File: src/rtl/floo_vc_credit_arbiter.sv
// Credit-gated round-robin arbiter sharing one flit link among NumVc virtual channels; FLOO_VC_ARB_WATCHDOG_EN adds per-VC stall watchdogs.
// Latency: one cycle from an input handshake to out_valid_o; one flit per cycle sustained while credits last.
// Backpressure: vc_ready_o drops while the output register is full and not draining, or when the winning VC has no far-end credit.
module floo_vc_credit_arbiter #(
    parameter int unsigned NumVc       = 2,
    parameter int unsigned DataWidth   = 64,
    parameter int unsigned NumCredits  = 3,
    parameter int unsigned StallCycles = 64,
    localparam int unsigned CntW       = $clog2(NumCredits + 1),
    localparam int unsigned IdxW       = $clog2(NumVc)
) (
    input  logic                      clk_i,
    input  logic                      rst_i,
    input  logic [NumVc-1:0]          vc_valid_i,
    output logic [NumVc-1:0]          vc_ready_o,
    input  logic [NumVc*DataWidth-1:0] vc_data_i,
    output logic                      out_valid_o,
    input  logic                      out_ready_i,
    output logic [DataWidth-1:0]      out_data_o,
    output logic [IdxW-1:0]           out_vc_o,
    input  logic [NumVc-1:0]          credit_ret_i,
    output logic [NumVc*CntW-1:0]     credits_o,
    output logic                      credit_err_o,
    output logic [NumVc-1:0]          stall_err_o
);

    if (NumVc < 2 || NumCredits < 1 || StallCycles < 1) begin : g_param_check
        $error("floo_vc_credit_arbiter: NumVc >= 2, NumCredits >= 1 and StallCycles >= 1 required");
    end

    typedef enum logic {
        EMPTY = 1'b0,
        FULL  = 1'b1
    } state_e;

    state_e                 state_q, state_d;
    logic [IdxW-1:0]        rr_q;
    logic [DataWidth-1:0]   data_q;
    logic [IdxW-1:0]        vc_q;
    logic [CntW-1:0]        credit_q [NumVc];
    logic [CntW-1:0]        credit_d [NumVc];
    logic                   credit_err_q;

    logic [NumVc-1:0]       eligible;
    logic [NumVc-1:0]       send;
    logic [NumVc-1:0]       overflow;
    logic [IdxW-1:0]        winner;
    logic                   any_elig;
    logic                   free;
    logic                   handshake;
    logic [DataWidth-1:0]   sel_data;

    assign out_valid_o  = (state_q == FULL);
    assign out_data_o   = data_q;
    assign out_vc_o     = vc_q;
    assign credit_err_o = credit_err_q;
    assign free         = !out_valid_o || out_ready_i;
    assign handshake    = !rst_i && free && any_elig;

    // Eligibility uses only the registered count, so a returned credit helps one cycle later.
    always_comb begin
        eligible = '0;
        for (int unsigned k = 0; k < NumVc; k++) begin
            eligible[k] = vc_valid_i[k] && (credit_q[k] != '0);
        end
    end

    always_comb begin
        logic [IdxW:0] sum;
        winner   = '0;
        any_elig = 1'b0;
        sum      = '0;
        for (int unsigned i = 0; i < NumVc; i++) begin
            sum = {1'b0, rr_q} + (IdxW + 1)'(i);
            if (sum >= (IdxW + 1)'(NumVc)) begin
                sum = sum - (IdxW + 1)'(NumVc);
            end
            if (!any_elig && eligible[sum[IdxW-1:0]]) begin
                any_elig = 1'b1;
                winner   = sum[IdxW-1:0];
            end
        end
    end

    // Data mux is off the ready path: the grant never looks at vc_data_i.
    always_comb begin
        sel_data = '0;
        for (int unsigned k = 0; k < NumVc; k++) begin
            if (winner == IdxW'(k)) begin
                sel_data = vc_data_i[k*DataWidth +: DataWidth];
            end
        end
    end

    always_comb begin
        vc_ready_o = '0;
        if (handshake) begin
            vc_ready_o[winner] = 1'b1;
        end
    end

    always_comb begin
        state_d = state_q;
        case (state_q)
            EMPTY: begin
                if (handshake) begin
                    state_d = FULL;
                end
            end
            FULL: begin
                if (!handshake && out_ready_i) begin
                    state_d = EMPTY;
                end
            end
            default: state_d = EMPTY;
        endcase
    end

    always_ff @(posedge clk_i) begin
        if (rst_i) begin
            state_q <= EMPTY;
            data_q  <= '0;
            vc_q    <= '0;
            rr_q    <= '0;
        end else begin
            state_q <= state_d;
            if (handshake) begin
                data_q <= sel_data;
                vc_q   <= winner;
                rr_q   <= (winner == IdxW'(NumVc - 1)) ? '0 : winner + IdxW'(1);
            end
        end
    end

    always_comb begin
        send     = '0;
        overflow = '0;
        for (int unsigned k = 0; k < NumVc; k++) begin
            send[k]     = handshake && (winner == IdxW'(k));
            credit_d[k] = credit_q[k];
            if (send[k] && !credit_ret_i[k]) begin
                credit_d[k] = credit_q[k] - CntW'(1);
            end else if (credit_ret_i[k] && !send[k]) begin
                if (credit_q[k] == CntW'(NumCredits)) begin
                    overflow[k] = 1'b1;
                end else begin
                    credit_d[k] = credit_q[k] + CntW'(1);
                end
            end
        end
    end

    always_ff @(posedge clk_i) begin
        if (rst_i) begin
            for (int unsigned k = 0; k < NumVc; k++) begin
                credit_q[k] <= CntW'(NumCredits);
            end
            credit_err_q <= 1'b0;
        end else begin
            for (int unsigned k = 0; k < NumVc; k++) begin
                credit_q[k] <= credit_d[k];
            end
            credit_err_q <= |overflow;
        end
    end

    always_comb begin
        credits_o = '0;
        for (int unsigned k = 0; k < NumVc; k++) begin
            credits_o[k*CntW +: CntW] = credit_q[k];
        end
    end

`ifdef FLOO_VC_ARB_WATCHDOG_EN
    localparam int unsigned StallW = $clog2(StallCycles + 1);

    logic [StallW-1:0] stall_cnt_q [NumVc];
    logic [NumVc-1:0]  stall_err_q;

    // The flag sets on the same edge the counter arrives at StallCycles.
    always_ff @(posedge clk_i) begin
        if (rst_i) begin
            for (int unsigned k = 0; k < NumVc; k++) begin
                stall_cnt_q[k] <= '0;
            end
            stall_err_q <= '0;
        end else begin
            for (int unsigned k = 0; k < NumVc; k++) begin
                if (vc_valid_i[k] && (credit_q[k] == '0)) begin
                    if (stall_cnt_q[k] != StallW'(StallCycles)) begin
                        stall_cnt_q[k] <= stall_cnt_q[k] + StallW'(1);
                    end
                    if (stall_cnt_q[k] >= StallW'(StallCycles - 1)) begin
                        stall_err_q[k] <= 1'b1;
                    end
                end else begin
                    stall_cnt_q[k] <= '0;
                end
            end
        end
    end

    assign stall_err_o = stall_err_q;
`else
    assign stall_err_o = '0;
`endif

endmodule

File: config.mk
export PLATFORM = asap7
export DESIGN_NAME = floo_vc_credit_arbiter
export DESIGN_NICKNAME = d
export VERILOG_FILES = /design/src/rtl/floo_vc_credit_arbiter.sv
export SDC_FILE = /design/constraint.sdc
export NUM_CORES = 1
export LEC_CHECK = 0
export ABC_AREA = 0
export BUFFER_PORTS_ARGS = -buffer_cell BUFx4_ASAP7_75t_R
export CAP_MARGIN = 20
export CORE_MARGIN = 0.5
export CORE_UTILIZATION = 50
export CORNER = TC
export DETAILED_ROUTE_END_ITERATION = 10
export PLACE_DENSITY = 0.95
export SYNTH_ARGS = -nofsm -noshare
export SYNTH_HDL_FRONTEND = slang
export SYNTH_SLANG_ARGS = --single-unit
File: constraint.sdc
# times in ps, capacitances in fF
create_clock -name clk_i -period 510 [get_ports clk_i]
set_input_delay 0 -clock clk_i [delete_from_list [all_inputs] [get_ports clk_i]]
set_output_delay 0 -clock clk_i [all_outputs]
set_load 0.5 [all_outputs]
File: asap7_excerpts/config.mk
# From asap7/config.mk (excerpt)
# A value set with ?= is a default, which the design's own settings replace.
export DONT_USE_CELLS          = *x1p*_ASAP7* *xp*_ASAP7*
export DONT_USE_CELLS          += SDF* ICG*
export IO_PLACER_H             ?= M4
export IO_PLACER_V             ?= M5
export PLACE_DENSITY ?= 0.60
export MIN_ROUTING_LAYER       ?= M2
export MIN_CLK_ROUTING_LAYER   ?= M4
export MAX_ROUTING_LAYER       ?= M7
File: asap7_excerpts/tech.lef
# From asap7/lef/asap7_tech_1x_201209.lef (excerpt)
LAYER M2
  TYPE ROUTING ;
  DIRECTION HORIZONTAL ;
  WIDTH 0.018 ;
  PITCH 0.045 0.036 ;
END M2
LAYER M3
  TYPE ROUTING ;
  DIRECTION VERTICAL ;
  PITCH 0.036 ;
  WIDTH 0.018 ;
END M3
LAYER M4
  TYPE ROUTING ;
  DIRECTION HORIZONTAL ;
  PITCH 0.048 ;
  WIDTH 0.024 ;
END M4
LAYER M5
  TYPE ROUTING ;
  DIRECTION VERTICAL ;
  PITCH 0.048 ;
  WIDTH 0.024 ;
END M5
LAYER M6
  TYPE ROUTING ;
  DIRECTION HORIZONTAL ;
  PITCH 0.064 ;
  WIDTH 0.032 ;
END M6
LAYER M7
  TYPE ROUTING ;
  DIRECTION VERTICAL ;
  PITCH 0.064 ;
  WIDTH 0.032 ;
  TYPE ROUTING ;
  DIRECTION VERTICAL ;
END M7
# From asap7/lef/asap7sc7p5t_28_R_1x_220121a.lef (excerpt)
SITE asap7sc7p5t
  CLASS CORE ;
  SIZE 0.054 BY 0.270 ;
END asap7sc7p5t
File: asap7_excerpts/setRC.tcl
# From asap7/setRC.tcl (excerpt)
# Resistance in kohm and capacitance in fF, per um of wire. Final timing uses extracted values instead.
set_layer_rc -layer M2 -resistance 4.62311E-02 -capacitance 1.84542E-01
set_layer_rc -layer M3 -resistance 3.63251E-02 -capacitance 1.53955E-01
set_layer_rc -layer M4 -resistance 2.03083E-02 -capacitance 1.89434E-01
set_layer_rc -layer M5 -resistance 1.93005E-02 -capacitance 1.71593E-01
set_layer_rc -layer M6 -resistance 1.18619E-02 -capacitance 1.76146E-01
set_layer_rc -layer M7 -resistance 1.25311E-02 -capacitance 1.47030E-01
set_wire_rc -signal -resistance 3.23151E-02 -capacitance 1.73323E-01
set_wire_rc -clock -resistance 5.13971E-02 -capacitance 1.44549E-01
File: asap7_excerpts/cells.lib
/* An excerpt, not the whole library; the values are those that the flow read. It holds, for a
   selection of cell families, the type with the most instances after synthesis of the first run. It
   also covers part of the worst setup path after synthesis of the first run. Some of that path's
   arcs have their delay table, with only the index points near the path's slews and loads. Of an
   arc's conditions, only those that set its delay on the path are kept. The other tables are
   samples, cut to their first index points. All files have the units and conditions of the first.
   Other cells, attributes and tables are omitted. */
/* asap7/lib/NLDM/asap7sc7p5t_AO_RVT_TT_nldm_211120.lib.gz */
library (asap7sc7p5t_AO_RVT_TT_nldm_211120) {
  delay_model : table_lookup;
  capacitive_load_unit (1,ff);
  leakage_power_unit : "1pW";
  time_unit : "1ps";
  voltage_unit : "1V";
  nom_temperature : 25;
  nom_voltage : 0.7;
  operating_conditions (PVT_0P7V_25C) {
    process : 1;
    temperature : 25;
    voltage : 0.7;
  }
  lu_table_template (delay_template_7x7_x1) {
    variable_1 : input_net_transition;
    variable_2 : total_output_net_capacitance;
  }
  cell (AO221x2_ASAP7_75t_R) {
    area : 0.16038;
    leakage_power () {
      value : 168.177;
    }
    pin (Y) {
      direction : output;
      function : "(A1 * A2) + (B1 * B2) + (C)";
      timing () {
        related_pin : "B1";
        timing_sense : positive_unate;
        timing_type : combinational;
        when : "(A1 * !A2 * B2 * !C)";
        cell_rise (delay_template_7x7_x1) {
          index_1 ("10, 20, 40");
          index_2 ("1.44, 2.88");
          values ( \
            "29.5962, 33.8401", \
            "32.763, 36.996", \
            "39.0174, 43.2455" \
          );
        }
      }
    }
    pin (A1) {
      direction : input;
      capacitance : 0.47135;
    }
    pin (A2) {
      direction : input;
      capacitance : 0.437134;
    }
    pin (B1) {
      direction : input;
      capacitance : 0.517559;
    }
    pin (B2) {
      direction : input;
      capacitance : 0.484716;
    }
    pin (C) {
      direction : input;
      capacitance : 0.481283;
    }
  }
}
/* asap7/lib/NLDM/asap7sc7p5t_INVBUF_RVT_TT_nldm_220122.lib.gz */
library (asap7sc7p5t_INVBUF_RVT_TT_nldm_211120) {
  lu_table_template (delay_template_7x7_x1) {
    variable_1 : input_net_transition;
    variable_2 : total_output_net_capacitance;
  }
  cell (BUFx2_ASAP7_75t_R) {
    area : 0.0729;
    leakage_power () {
      value : 136.426;
    }
    pin (Y) {
      direction : output;
      function : "A";
    }
    pin (A) {
      direction : input;
      capacitance : 0.534279;
    }
  }
  cell (BUFx3_ASAP7_75t_R) {
    area : 0.08748;
    pin (Y) {
      direction : output;
      function : "A";
      timing () {
        related_pin : "A";
        timing_sense : positive_unate;
        timing_type : combinational;
        cell_rise (delay_template_7x7_x1) {
          index_1 ("20, 40, 80");
          index_2 ("2.88, 5.76");
          values ( \
            "22.7706, 26.961", \
            "28.069, 32.3295", \
            "35.2581, 39.5581" \
          );
        }
      }
    }
    pin (A) {
      direction : input;
      capacitance : 0.62959;
    }
  }
  cell (INVx1_ASAP7_75t_R) {
    area : 0.04374;
    leakage_power () {
      value : 51.1588;
    }
    pin (Y) {
      direction : output;
      function : "!A";
    }
    pin (A) {
      direction : input;
      capacitance : 0.619928;
    }
  }
}
/* asap7/lib/NLDM/asap7sc7p5t_OA_RVT_TT_nldm_211120.lib.gz */
library (asap7sc7p5t_OA_RVT_TT_nldm_211120) {
  cell (OA211x2_ASAP7_75t_R) {
    area : 0.11664;
    leakage_power () {
      value : 158.446;
    }
    pin (Y) {
      direction : output;
      function : "(A1 * B * C) + (A2 * B * C)";
    }
    pin (A1) {
      direction : input;
      capacitance : 0.488092;
    }
    pin (A2) {
      direction : input;
      capacitance : 0.516908;
    }
    pin (B) {
      direction : input;
      capacitance : 0.393812;
    }
    pin (C) {
      direction : input;
      capacitance : 0.404454;
    }
  }
}
/* asap7/lib/NLDM/asap7sc7p5t_SEQ_RVT_TT_nldm_220123.lib */
library (asap7sc7p5t_SEQ_RVT_TT_nldm_220123) {
  lu_table_template (delay_template_7x7) {
    variable_1 : input_net_transition;
    variable_2 : total_output_net_capacitance;
  }
  power_lut_template (passive_power_template_7x1) {
    variable_1 : input_transition_time;
  }
  cell (DFFHQNx1_ASAP7_75t_R) {
    area : 0.2916;
    leakage_power () {
      value : 229.737;
    }
    pin (QN) {
      direction : output;
      function : "IQN";
      timing () {
        related_pin : "CLK";
        timing_sense : non_unate;
        timing_type : rising_edge;
        cell_fall (delay_template_7x7) {
          index_1 ("5, 10");
          index_2 ("1.44, 2.88, 5.76");
          values ( \
            "50.6291, 58.9449, 71.3712", \
            "52.3665, 60.6831, 73.1098" \
          );
        }
      }
    }
    pin (CLK) {
      direction : input;
      capacitance : 0.474736;
      internal_power () {
        when : "(!D * !QN)";
        fall_power (passive_power_template_7x1) {
          index_1 ("5, 10");
          values ( \
            "0.573837, 0.570405" \
          );
        }
      }
    }
    pin (D) {
      direction : input;
      capacitance : 0.558822;
    }
    ff (IQN,IQNN) {
      clocked_on : "CLK";
      next_state : "!D";
    }
  }
}
/* asap7/lib/NLDM/asap7sc7p5t_SIMPLE_RVT_TT_nldm_211120.lib.gz */
library (asap7sc7p5t_SIMPLE_RVT_TT_nldm_211120) {
  lu_table_template (delay_template_7x7_x1) {
    variable_1 : input_net_transition;
    variable_2 : total_output_net_capacitance;
  }
  cell (AND2x2_ASAP7_75t_R) {
    area : 0.08748;
    pin (Y) {
      direction : output;
      function : "(A * B)";
      timing () {
        related_pin : "A";
        timing_sense : positive_unate;
        timing_type : combinational;
        cell_fall (delay_template_7x7_x1) {
          index_1 ("40, 80, 160");
          index_2 ("1.44, 2.88");
          values ( \
            "32.0602, 35.2617", \
            "42.0096, 45.4473", \
            "56.0245, 59.8294" \
          );
        }
      }
    }
    pin (A) {
      direction : input;
      capacitance : 0.483326;
    }
    pin (B) {
      direction : input;
      capacitance : 0.526322;
    }
  }
  cell (NOR2x1_ASAP7_75t_R) {
    area : 0.08748;
    pin (Y) {
      direction : output;
      function : "(!A * !B)";
      timing () {
        related_pin : "A";
        timing_sense : negative_unate;
        timing_type : combinational;
        cell_rise (delay_template_7x7_x1) {
          index_1 ("10, 20, 40");
          index_2 ("1.44, 2.88, 5.76");
          values ( \
            "13.9278, 19.6124, 30.8605", \
            "16.6966, 22.4117, 33.688", \
            "20.6124, 27.3509, 39.1046" \
          );
        }
      }
    }
    pin (A) {
      direction : input;
      capacitance : 1.00136;
    }
    pin (B) {
      direction : input;
      capacitance : 1.01718;
    }
  }
  cell (OR4x1_ASAP7_75t_R) {
    area : 0.10206;
    pin (Y) {
      direction : output;
      function : "(A) + (B) + (C) + (D)";
      timing () {
        related_pin : "D";
        timing_sense : positive_unate;
        timing_type : combinational;
        cell_fall (delay_template_7x7_x1) {
          index_1 ("5, 10, 20");
          index_2 ("2.88, 5.76, 11.52");
          values ( \
            "47.3437, 58.3922, 78.1093", \
            "48.3407, 59.393, 79.099", \
            "50.2253, 61.2706, 80.98" \
          );
        }
      }
    }
    pin (A) {
      direction : input;
      capacitance : 0.596175;
    }
    pin (B) {
      direction : input;
      capacitance : 0.551855;
    }
    pin (C) {
      direction : input;
      capacitance : 0.547777;
    }
    pin (D) {
      direction : input;
      capacitance : 0.567232;
    }
  }
}
Word-level counts from Yosys, hierarchy flattened
Memory sizes are Yosys's and may differ from the RTL's.
Index checks and enable logic that the tools add are counted.
{"block": "op_classes", "order_cmp": 6, "n_reduce_logical": 25, "n_addsub": 8, "n_mux": 35, "bitwise_logic": 4, "eq_ne": 2}
{"operator": "64-bit 2-to-1 mux", "count": 1}
{"operator": "1-bit 2-to-1 mux", "count": 23}
{"operator": "2-bit 2-to-1 mux", "count": 9}
{"operator": "1-bit logical AND", "count": 13}
{"operator": "1-bit logical NOT", "count": 8}
{"operator": "1-bit by 2-bit less-than comparator with 1-bit output (second input constant)", "count": 3}
{"operator": "2-bit by 1-bit adder with 2-bit output (second input constant)", "count": 2}
{"operator": "2-bit == test (second input constant)", "count": 2}
{"operator": "2-bit nonzero test", "count": 2}
{"operator": "2-bit by 1-bit subtractor with 2-bit output (second input constant)", "count": 2}
{"operator": "1-bit by 1-bit adder with 2-bit output (second input constant)", "count": 1}
{"operator": "1-bit by 2-bit greater-or-equal comparator with 1-bit output (second input constant)", "count": 1}
{"operator": "2-bit greater-or-equal comparator (second input constant)", "count": 1}
{"operator": "1-bit inverter", "count": 2}
{"operator": "1-bit bitwise OR", "count": 2}
{"operator": "1-bit one-hot mux with 2 select lines", "count": 1}
{"operator": "2-bit OR reduction", "count": 1}
{"operator": "1-bit subtractor (second input constant)", "count": 2}
{"operator": "1-bit adder (second input constant)", "count": 1}
{"operator": "1-bit demux with 1-bit select", "count": 1}
{"operator": "1-bit greater-or-equal comparator (second input constant)", "count": 1}
{"operator": "1-bit logical OR", "count": 1}
{"block": "totals", "n_memories": 1, "input_bits": 135, "ram_bits": 4, "ff_bits": 68, "word_cells": 86, "out_inout_bits": 75}
{"name": "credit_q", "depth": 2, "word_bits": 2, "read_ports": 2, "rd_clocked_by_memory_dff": 0, "write_ports": 2, "line_no": "40", "source": "logic [CntW-1:0] credit_q [NumVc];"}

Longest topological paths before layout
Gate-level depths: netlist of the first run.
An unclocked memory read counts as a cell.
{"block": "depth", "word_depth": 16, "depth_mapped": 8, "ltp_nobuf": 5}

Worst setup path after synthesis of the first run
Ideal clock, no wire load.
{"block": "synth_path", "kind": "register to register", "from": "memory credit_q[0][3] (netlist name)", "to": "register data_q[0], in the netlist out_data_o[0]", "arrival_time_ps": 255.4, "path_buffers": 2, "setup_time_ps": 20.3, "stages_incl_launch_ff": 7, "period_less_slack_ps": 275.6, "path_slack_ps": 234.4, "required_time_ps": 489.7, "cell_sequence": "DFFHQNx1 AND2x2 OR4x1 NOR2x1 BUFx3 BUFx3 AO221x2"}
{"item": "from (decl)", "line_no": "40"}
{"item": "to (signal assigned)", "line_no": "128", "source": "data_q <= sel_data;"}
{"item": "to (decl)", "line_no": "38", "source": "logic [DataWidth-1:0] data_q;"}

Cells and area after synthesis of the first run, for the excerpt's cell types
{"cell_type": "INVx1", "count": 78, "area_um2": 3.412}
{"cell_type": "DFFHQNx1", "count": 72, "area_um2": 20.995}
{"cell_type": "OA211x2", "count": 67, "area_um2": 7.815}
{"cell_type": "AO221x2", "count": 38, "area_um2": 6.094}
{"cell_type": "BUFx2", "count": 29, "area_um2": 2.114}
{"cell_type": "OR4x1", "count": 4, "area_um2": 0.408}
{"cell_type": "BUFx3", "count": 4, "area_um2": 0.350}
{"cell_type": "NOR2x1", "count": 3, "area_um2": 0.262}
{"cell_type": "AND2x2", "count": 1, "area_um2": 0.087}
{"cell_type": "types not in the excerpt (20)", "count": 67, "area_um2": 8.617}
{"cell_type": "all cells", "count": 363, "area_um2": 50.155}

Slew, load and delay along the worst setup path after synthesis of the first run
Ideal clock, no wire load.
{"block": "synth_path_start", "kind": "register to register", "launch_clk_at_ps": 0.0}
{"cell_type": "DFFHQNx1", "arc": "CLK->QN", "edges": "rise->fall", "input_transition_ps": 0.0, "output_load_fF": 3.99, "arc_delay_ps": 62.0, "out_arrival_ps": 62.0}
{"cell_type": "AND2x2", "arc": "A->Y", "edges": "fall->fall", "input_transition_ps": 42.0, "output_load_fF": 0.57, "arc_delay_ps": 30.6, "out_arrival_ps": 92.6}
{"cell_type": "OR4x1", "arc": "D->Y", "edges": "fall->fall", "input_transition_ps": 8.3, "output_load_fF": 4.35, "arc_delay_ps": 53.7, "out_arrival_ps": 146.2}
{"cell_type": "NOR2x1", "arc": "A->Y", "edges": "fall->rise", "input_transition_ps": 38.1, "output_load_fF": 2.23, "arc_delay_ps": 23.9, "out_arrival_ps": 170.1}
{"cell_type": "BUFx3", "arc": "A->Y", "edges": "rise->rise", "input_transition_ps": 28.7, "output_load_fF": 5.51, "arc_delay_ps": 28.9, "out_arrival_ps": 199.1}
{"cell_type": "BUFx3", "arc": "A->Y", "edges": "rise->rise", "input_transition_ps": 20.6, "output_load_fF": 5.17, "arc_delay_ps": 26.3, "out_arrival_ps": 225.4}
{"cell_type": "AO221x2", "arc": "B1->Y", "edges": "rise->rise", "input_transition_ps": 19.5, "output_load_fF": 0.56, "arc_delay_ps": 30.0, "out_arrival_ps": 255.4}
{"block": "synth_path_end", "arrival_time_ps": 255.4, "required_time_ps": 489.7, "path_slack_ps": 234.4}

==> impl_metrics.env, run 1 <==
export IMPL_routed_wl_mm=2.28
export IMPL_cts_setup_buffers=0
export IMPL_ir_worst_vdd_uv=3070
export IMPL_drc=0
export IMPL_path_clk_slew_ps=42
export IMPL_initial_core_util_pct=51.9
export IMPL_placedCellCount=609
export IMPL_grt_max_degree=68
export IMPL_cpMaxStageDelayCell="INVx2"
export IMPL_post_place_ws_ps=154
export IMPL_area_delta_synth_final_pct=84.7
export IMPL_synthCells=363
export IMPL_first_global_vias=5206
export IMPL_core_um2=96.6
export IMPL_crit_family="buffers and inverters"
export IMPL_yosys_warnings=1
export IMPL_cts_max_level=3
export IMPL_synth_largest_area_cell="DFFHQNx1"
export IMPL_cts_buffers=9
export IMPL_gp_congestion=0.566
export IMPL_drt_initial_drc_count=223
export IMPL_nets=961
export IMPL_mostFrequentLayoutCells="287 x BUFx2, 207 x BUFx4, 78 x INVx1"
export IMPL_avgSynthCellArea_um2=0.138
export IMPL_cts_root_buffer="BUFx2"
export IMPL_dr_pass1_iters=4
export IMPL_placed_area_um2=70.5
export IMPL_hold_viol_final=26
export IMPL_final_common_cell="BUFx2"
export IMPL_fin_cells=903
export IMPL_portBuffers=207
export IMPL_drtAntennaViolNets=0
export IMPL_rsz0062_at_grt="no"
export IMPL_p_leak_nw=92.2
export IMPL_crit_chain="AND2x4 -> OR4x1 -> OR2x2 -> INVx2 -> BUFx4"
export IMPL_ys_ff_latch=72
export IMPL_ys_seq_area_share_pct=41.9
export IMPL_cts_tree="done"
export IMPL_num_vias=6726
export IMPL_synth_distinct_cells=29
export IMPL_regArea_um2=21.0
export IMPL_die_area_um2=121
export IMPL_cp_arrival_ps=430
export IMPL_worstPathRequired_ps=510
export IMPL_grt_usage_pct=15.2
export IMPL_ioPinCount=210
export IMPL_fin_ws_ps=79.6
export IMPL_path_buf_inv=2
export IMPL_path_class="reg2out"
export IMPL_fin_tns_setup_ps=0
export IMPL_maxCapViolCount=0
export IMPL_ys_top_cells_by_area="DFFHQNx1 42%, OA211x2 16%, AO221x2 12%"
export IMPL_grt_overflow=0
export IMPL_worst_slew_pin_slew_ps=231
export IMPL_endpoint_kind="output port"
export IMPL_critPathMaxFanout=66
export IMPL_cts_sinks=72
export IMPL_max_slew_margin_pct=27.9
export IMPL_fp_dieW_um=11.0
export IMPL_slowest_delay_ps=83
export IMPL_setup_viol=0
export IMPL_fp_row_count=36
export IMPL_place_hpwl_um=954
export IMPL_violations="hold timing"
export IMPL_grt_pass1_wl_mm=2.42
export IMPL_avgRoutedWirePerCell_um=2.52
export IMPL_min_path_type="in2reg"
export IMPL_status="finished, violations left"
export IMPL_vias_per_cell=7.45
export IMPL_fillers=178
export IMPL_finalCritPeriodShare_pct=84.4
export IMPL_clock_latency_ps=68
export IMPL_synth_area_um2=50.2
export IMPL_slew_viol_final=0
export IMPL_antenna_cells=0
export IMPL_synth_top_area_share_pct=41.9
export IMPL_clockBufferDepth=2
export IMPL_max_freq_mhz=2320
export IMPL_ctsResizeCount=0
export IMPL_fp_dieH_um=11.0
export IMPL_drive_gt1_share_pct=74.6
export IMPL_final_area_um2=92.7
export IMPL_skew_ps=5.57
export IMPL_crit_path_start_kind="flip-flop"
export IMPL_p_per_area_nw_per_um2=5100
export IMPL_period_needed_ps=430
export IMPL_hold_slack_ps=-20.9
export IMPL_r2r_slack_ps=109
export IMPL_multi_input_area_um2=22.2
synth_stat cells:
| cell | n |
|---|---|
| OR3x1 | 6 |
| AO221x1 | 26 |
| NOR2x1 | 3 |
| AO221x2 | 38 |
| BUFx6f | 5 |
| AOI211x1 | 3 |
| OA211x2 | 67 |
| AND3x1 | 5 |
| INVx2 | 1 |
| OA21x2 | 3 |
| AND4x1 | 3 |
| DFFHQNx1 | 72 |
| OAI22x1 | 1 |
| NAND2x1 | 3 |
| BUFx12f | 1 |
| OA33x2 | 1 |
| TIELOx1 | 1 |
| OAI21x1 | 1 |
| AO211x2 | 1 |
| AND2x2 | 1 |
| OR2x2 | 1 |
| OR4x1 | 4 |
| INVx1 | 78 |
| AOI22x1 | 1 |
| BUFx3 | 4 |
| AND2x4 | 1 |
| OR5x1 | 2 |
| AOI21x1 | 1 |
| BUFx2 | 29 |
report_power, final:
part           switching, mW  internal [mW]
clock                 0.0700         0.0610
combinational         0.0535         0.0963
sequential           0.00602          0.186
total                  0.130          0.343
worst paths after layout:
kind	startpoint	end	cells after the start
setup / recovery	credit_q[0][0]	vc_ready_o[0]	5
hold / removal	vc_data_i[0]	out_data_o[0]	3
setup reg to reg	credit_q[0][0]	out_data_o[12]	6
hold reg to reg	out_vc_o	out_vc_o	1
final cells by class:
| cell class | instances | share of cell area (%) |
|---|---|---|
| clock buffers | 11 | 1.65 |
| clock inverters | 5 | 0.425 |
| inverters | 79 | 3.75 |
| multi-input cells | 172 | 23.9 |
| flip-flops and latches | 72 | 22.7 |
| well taps | 72 | 2.27 |
| tie cells | 2 | 0.0944 |
| repair buffers | 490 | 45.2 |
logic make-up (layout without fill, tap and decap cells):
family / after synthesis / in the layout / synth area share [%]
other: 1 / 2 / 0.0872
DFF: 72 / 72 / 41.9
and+or+nand+nor: 29 / 29 / 5.49
buffers and inverters: 118 / 585 / 13.8
AOI/OAI and AO/OA: 143 / 143 / 38.8
through the flow:
stage	total power [mW]	utilization (%)
finish	0.473	95.9
floorplan	0.243	-
global placement	0.296	73.0
detailed placement	0.297	73.0
global route	0.479	95.9
CTS	0.436	84.5
per-layer routing:
metal / vias to the layer above / routed length (µm) / global-route usage, %
M1: 2275 / - / -
M2: 3355 / 586 / 31.9
M3: 897 / 1170 / 31.2
M4: 197 / 349 / 4.30
M5: 2 / 169 / 7.06
M6: 0 / 1 / 0
M7: - / 0 / 0
flip-flops by register name (all words and copies together), names as in the netlist:
name	flops
rr_q	1
out_vc_o	1
out_data_o	64
credit_q	4
credit_err_o	1
out_valid_o	1
repair_timing:
item | in CTS | in global routing
hold buffers | 127 | 151
endpoints found under the hold margin | 71 | 69
setup endpoints to repair | 0 | 0
worst reg2reg max path, delay by kind of cell, from the launching register on:
family,cells,stage delay [ps]
compound gates,1,84
flops,1,82
buf+inv,2,103
simple gates,3,122
(Power assumes the default switching activity.)
==> run 2: changes to the inputs <==
--- a/config.mk
+++ b/config.mk
@@ -9,10 +9,10 @@
 export BUFFER_PORTS_ARGS = -buffer_cell BUFx4_ASAP7_75t_R
 export CAP_MARGIN = 20
 export CORE_MARGIN = 0.5
-export CORE_UTILIZATION = 50
+export CORE_UTILIZATION = 47
 export CORNER = TC
 export DETAILED_ROUTE_END_ITERATION = 10
-export PLACE_DENSITY = 0.95
+export PLACE_DENSITY = 0.9
 export SYNTH_ARGS = -nofsm -noshare
 export SYNTH_HDL_FRONTEND = slang
 export SYNTH_SLANG_ARGS = --single-unit
==> constraint.sdc (replaced) <==
# times in ps, capacitances in fF
create_clock -name clk_i -period 397 [get_ports clk_i]
set_input_delay 0 -clock clk_i [delete_from_list [all_inputs] [get_ports clk_i]]
set_output_delay 0 -clock clk_i [all_outputs]
set_load 0.5 [all_outputs]
==> impl_metrics.env, run 2 (synthesized netlist as in run 1, its figures left out) <==
export IMPL_clock_latency_ps=62
export IMPL_status="finished, violations left"
export IMPL_p_total_mw=0.553
export IMPL_vias_per_cell=6.78
export IMPL_crit_start="credit_q[0][0]"
export IMPL_crit_path_end="vc_ready_o[0]"
export IMPL_core_um2=105
export IMPL_r2r_end="out_data_o[55]"
export IMPL_violations="hold timing"
export IMPL_place_hpwl_um=979
export IMPL_setup_viol=0
export IMPL_portBuffers=207
export IMPL_final_area_um2=92.6
export IMPL_ioPinCount=210
export IMPL_path_clk_slew_ps=37
export IMPL_placed_area_um2=71.0
export IMPL_clockBufferDepth=2
export IMPL_hold_slack_ps=-15.6
export IMPL_max_freq_mhz=2900
export IMPL_drtAntennaViolNets=0
export IMPL_wl_m3_mm=1.00
export IMPL_ctsResizeCount=0
export IMPL_hold_viol_final=23
export IMPL_period_needed_ps=345
export IMPL_avgRoutedWirePerCell_um=2.10
export IMPL_grt_busiest_layer="M3"
export IMPL_grt_pass1_wl_mm=2.36
export IMPL_fp_row_count=38
export IMPL_worst_slew_pin_slew_ps=118
export IMPL_fp_dieH_um=11.3
export IMPL_r2r_start="credit_q[0][0]"
export IMPL_cts_tree="done"
export IMPL_p_leak_nw=91.7
export IMPL_use_m4_pct=4.89
export IMPL_r2r_slack_ps=69
export IMPL_finalCritPeriodShare_pct=86.9
export IMPL_num_vias=6185
export IMPL_p_int_mw=0.409
export IMPL_cts_root_buffer="BUFx2"
export IMPL_ir_worst_vdd_uv=3150
export IMPL_dr_pass1_iters=4
export IMPL_drc=0
export IMPL_routed_wl_mm=1.92
export IMPL_worstPathRequired_ps=397
export IMPL_first_global_vias=5122
export IMPL_largest_reg_flops=64
export IMPL_cp_arrival_ps=345
export IMPL_grt_max_degree=48
export IMPL_crit_path_start_kind="flip-flop"
export IMPL_combPwrFrac_pct=34.2
export IMPL_slew_viol_final=0
export IMPL_max_slew_margin_pct=63.1
export IMPL_rsz0062_at_grt="no"
export IMPL_die_area_um2=128
export IMPL_area_delta_synth_final_pct=84.6
export IMPL_initial_core_util_pct=47.6
export IMPL_mostFrequentLayoutCells="292 x BUFx2, 207 x BUFx4, 78 x INVx1"
export IMPL_p_per_area_nw_per_um2=5970
export IMPL_switching_share_pct=26.1
export IMPL_wl_m2_um=539
export IMPL_post_place_ws_ps=95.8
export IMPL_nets=968
export IMPL_use_m2_pct=29.4
export IMPL_fin_tns_setup_ps=0
export IMPL_drive_gt1_share_pct=74.8
export IMPL_fp_dieW_um=11.3
export IMPL_endpoint_kind="output port"
export IMPL_wl_m4_um=226
export IMPL_grt_usage_pct=14.7
export IMPL_hp_start="vc_data_i[15]"
export IMPL_reg2reg_depth=7
export IMPL_cts_sinks=72
export IMPL_cts_buffers=9
export IMPL_antenna_cells=0
export IMPL_maxCapViolCount=0
export IMPL_final_common_cell="BUFx2"
export IMPL_critPathMaxFanout=31
export IMPL_use_m3_pct=31.5
export IMPL_grt_overflow=0
export IMPL_pwr_share_seq_pct=44.5
export IMPL_gp_congestion=0.547
export IMPL_cts_max_level=3
export IMPL_drt_initial_drc_count=256
export IMPL_skew_ps=5.25
export IMPL_fin_ws_ps=52.0
export IMPL_netSwitchingPower_mw=0.144
export IMPL_min_path_type="in2reg"
export IMPL_path_class="reg2out"
export IMPL_clkPwrFrac_pct=21.3
run 2: cell count changes in the layout (fill, tap and decap cells not counted), sizes merged:
cell  before  now
BUF      501  511
INV       84   79
run 2: worst max-delay path, stage by stage, from the launching register on:
cell and delay [ps]:
DFFHQNx1 77, AND2x4 30, OR4x1 52, OR2x2 32, INVx2 9, BUFx3 36, BUFx4 41
run 2: metrics by stage:
step,hold slack [ps],std cells,util [%]
after floorplan,11.8,364,-
after detailed placement,32.2,618,67.4
after global placement,32.1,618,67.4
after CTS,-33.5,759,77.3
after global routing,-22.0,912,87.9
final,-15.6,912,87.9
run 2: repair_timing:
item                                   CTS  global route
endpoints found under the hold margin   70            68
setup buffers                            0             0
hold buffers                           127           153
run 2: routing by layer:
metal	vias up	part of all wire, %
M3	580	52
M6	4	0
M5	4	7.5
M7	-	0.16
M4	192	12
M1	2287	-
M2	3118	28
run 2: how the worst min path moves through the flow:
stage          cells after the start             end  slack (ps)
6_report                           3  out_data_o[15]         -16
5_1_grt                            3  out_data_o[15]         -22
4_1_cts                            2   out_data_o[9]         -33
3_5_place_dp                       2     out_valid_o          32
3_3_place_gp                       2     out_valid_o          32
2_1_floorplan                      1  out_data_o[36]          12
run 2: power by group through the flow:
stage | Combinational, mW | Clock (mW) | Sequential [mW]
6_report | 0.189 | 0.118 | 0.246
3_3_place_gp | 0.128 | 0 | 0.254
5_1_grt | 0.195 | 0.124 | 0.246
2_1_floorplan | 0.0594 | 0 | 0.253
4_1_cts | 0.155 | 0.115 | 0.245
3_5_place_dp | 0.129 | 0 | 0.254
run 2: area by class of cell:
class	count	area [µm²]
inverter	79	3.47
multi-input combinational	172	22.2
tap	76	2.22
tie	2	0.0875
clock buffer	14	1.20
sequential	72	21.0
timing repair buffer	497	42.4
fill	365	12.7
==> run 3: changes to the inputs <==
--- a/config.mk
+++ b/config.mk
@@ -7,12 +7,12 @@
 export LEC_CHECK = 0
 export ABC_AREA = 0
 export BUFFER_PORTS_ARGS = -buffer_cell BUFx4_ASAP7_75t_R
-export CAP_MARGIN = 20
+export CAP_MARGIN = 25
 export CORE_MARGIN = 0.5
-export CORE_UTILIZATION = 47
+export CORE_UTILIZATION = 39
 export CORNER = TC
 export DETAILED_ROUTE_END_ITERATION = 10
-export PLACE_DENSITY = 0.9
+export PLACE_DENSITY = 0.81
 export SYNTH_ARGS = -nofsm -noshare
 export SYNTH_HDL_FRONTEND = slang
 export SYNTH_SLANG_ARGS = --single-unit
==> constraint.sdc (replaced) <==
# times in ps, capacitances in fF
create_clock -name clk_i -period 290 [get_ports clk_i]
set_input_delay 0 -clock clk_i [delete_from_list [all_inputs] [get_ports clk_i]]
set_output_delay 0 -clock clk_i [all_outputs]
set_load 0.5 [all_outputs]
==> impl_metrics.env, run 3 (synthesized netlist as in run 1, its figures left out) <==
export IMPL_critPathMaxFanout=33
export IMPL_largest_reg_flops=64
export IMPL_status="completed"
export IMPL_fp_row_count=41
export IMPL_ir_worst_vdd_uv=6650
export IMPL_place_hpwl_um=957
export IMPL_worst_slew_pin_slew_ps=126
export IMPL_cts_buffers=9
export IMPL_ioPinCount=210
export IMPL_initial_core_util_pct=40.1
export IMPL_fp_dieH_um=12.3
export IMPL_p_per_area_nw_per_um2=8210
export IMPL_grt_max_degree=55
export IMPL_max_slew_margin_pct=60.5
export IMPL_grt_pass1_wl_mm=2.41
export IMPL_fin_cells=923
export IMPL_placedCellCount=626
export IMPL_dr_pass1_iters=5
export IMPL_max_freq_mhz=3500
export IMPL_cts_root_buffer="BUFx4"
export IMPL_cts_max_level=3
export IMPL_first_global_vias=5296
export IMPL_drtAntennaViolNets=0
export IMPL_grt_overflow=0
export IMPL_slew_viol_final=0
export IMPL_num_vias=6060
export IMPL_cts_sinks=72
export IMPL_worstPathRequired_ps=341
export IMPL_clockBufferDepth=2
export IMPL_fillers=502
export IMPL_finalCritPeriodShare_pct=98.5
export IMPL_crit_path_start_kind="flip-flop"
export IMPL_nets=971
export IMPL_hold_viol_final=0
export IMPL_min_path_type="in2reg"
export IMPL_cts_tree="done"
export IMPL_portBuffers=207
export IMPL_core_um2=125
export IMPL_regArea_um2=21.0
export IMPL_drive_gt1_share_pct=75.5
export IMPL_vias_per_cell=6.57
export IMPL_maxCapViolCount=0
export IMPL_multi_input_area_um2=22.4
export IMPL_drt_initial_drc_count=241
export IMPL_path_class="reg2reg"
export IMPL_routed_wl_mm=1.80
export IMPL_period_needed_ps=286
export IMPL_final_util_pct=75.7
export IMPL_antenna_cells=0
export IMPL_p_total_mw=0.777
export IMPL_placed_area_um2=71.6
export IMPL_avgRoutedWirePerCell_um=1.95
export IMPL_final_area_um2=94.6
export IMPL_hold_slack_ps=3.58
export IMPL_setup_viol=0
export IMPL_mostFrequentLayoutCells="271 x BUFx2, 216 x BUFx4, 77 x INVx1"
export IMPL_grt_usage_pct=12.4
export IMPL_clock_latency_ps=62
export IMPL_skew_ps=3.56
export IMPL_fp_dieW_um=12.3
export IMPL_p_leak_nw=95.4
export IMPL_die_area_um2=152
export IMPL_area_delta_synth_final_pct=88.5
export IMPL_path_clk_slew_ps=22
export IMPL_cp_arrival_ps=336
export IMPL_drc=0
export IMPL_final_common_cell="BUFx2"
export IMPL_gp_congestion=0.545
export IMPL_endpoint_kind="flip-flop"
## run 3: cell count changes in the layout (fill, tap and decap cells not counted), moves of 2 or more
cell / delta
BUFx2: -21
BUFx4f: +3
BUFx8: +2
BUFx16f: +2
BUFx3: +10
BUFx4: +9
AND3x1: -2
## run 3: worst paths after layout
check,startpoint,depth (start not counted),slack (ps),endpoint
worst min register to register,out_vc_o,1,61,out_vc_o
worst max register to register,credit_q[0][2],6,4,out_data_o[20]
worst min-delay path,vc_data_i[47],4,4,out_data_o[47]
worst max-delay path,credit_q[0][2],6,4,out_data_o[20]
## run 3: through the flow
step           setup WS [ps]  TNS [ps]
2_1_floorplan           14.4         0
3_3_place_gp            14.5         0
3_5_place_dp            12.2         0
4_1_cts                0.832         0
5_1_grt                -2.00     -3.19
6_report                4.44         0
## run 3: metal layers
metal | vias up | GRT usage [%] | wire length (µm)
M4 | 154 | 4.37 | 201
M7 | - | 0 | 0
M1 | 2295 | - | -
M3 | 549 | 26.1 | 950
M5 | 0 | 5.35 | 97
M2 | 3062 | 24.7 | 549
M6 | 0 | 0 | 0
## run 3: layout make-up
type	instances	share of cell area, %
timing repair buffer	500	46.2
multi-input combinational	172	23.7
sequential	72	22.2
inverter	79	3.70
tap	82	2.53
clock buffer	16	1.56
tie	2	0.0925
## run 3: what timing repair did
| action | in CTS | in global routing |
|---|---|---|
| endpoints found under the setup margin | 2 | 14 |
| hold endpoints to repair | 69 | 66 |
| pin swaps | 1 | 3 |
| gates cloned | 2 | 2 |
| gates resized for setup | 9 | 7 |
| setup buffers | 4 | 8 |
| hold buffers | 132 | 133 |
## run 3: critical path, stage by stage (launching register included)
cell,delay [ps]
DFFHQNx1,62
AND2x2,27
OR4x1,47
NOR2x2,22
BUFx4f,42
AO221x2,44
BUFx2,18
## run 3: where the power goes
group / internal [mW] / total [mW] / switching [mW] / leakage, nW
Sequential: 0.328 / 0.336 / 0.00837 / 16.2
Combinational: 0.173 / 0.260 / 0.0865 / 77.6
Clock: 0.0821 / 0.181 / 0.0984 / 1.62
Total: 0.583 / 0.777 / 0.193 / 95.4
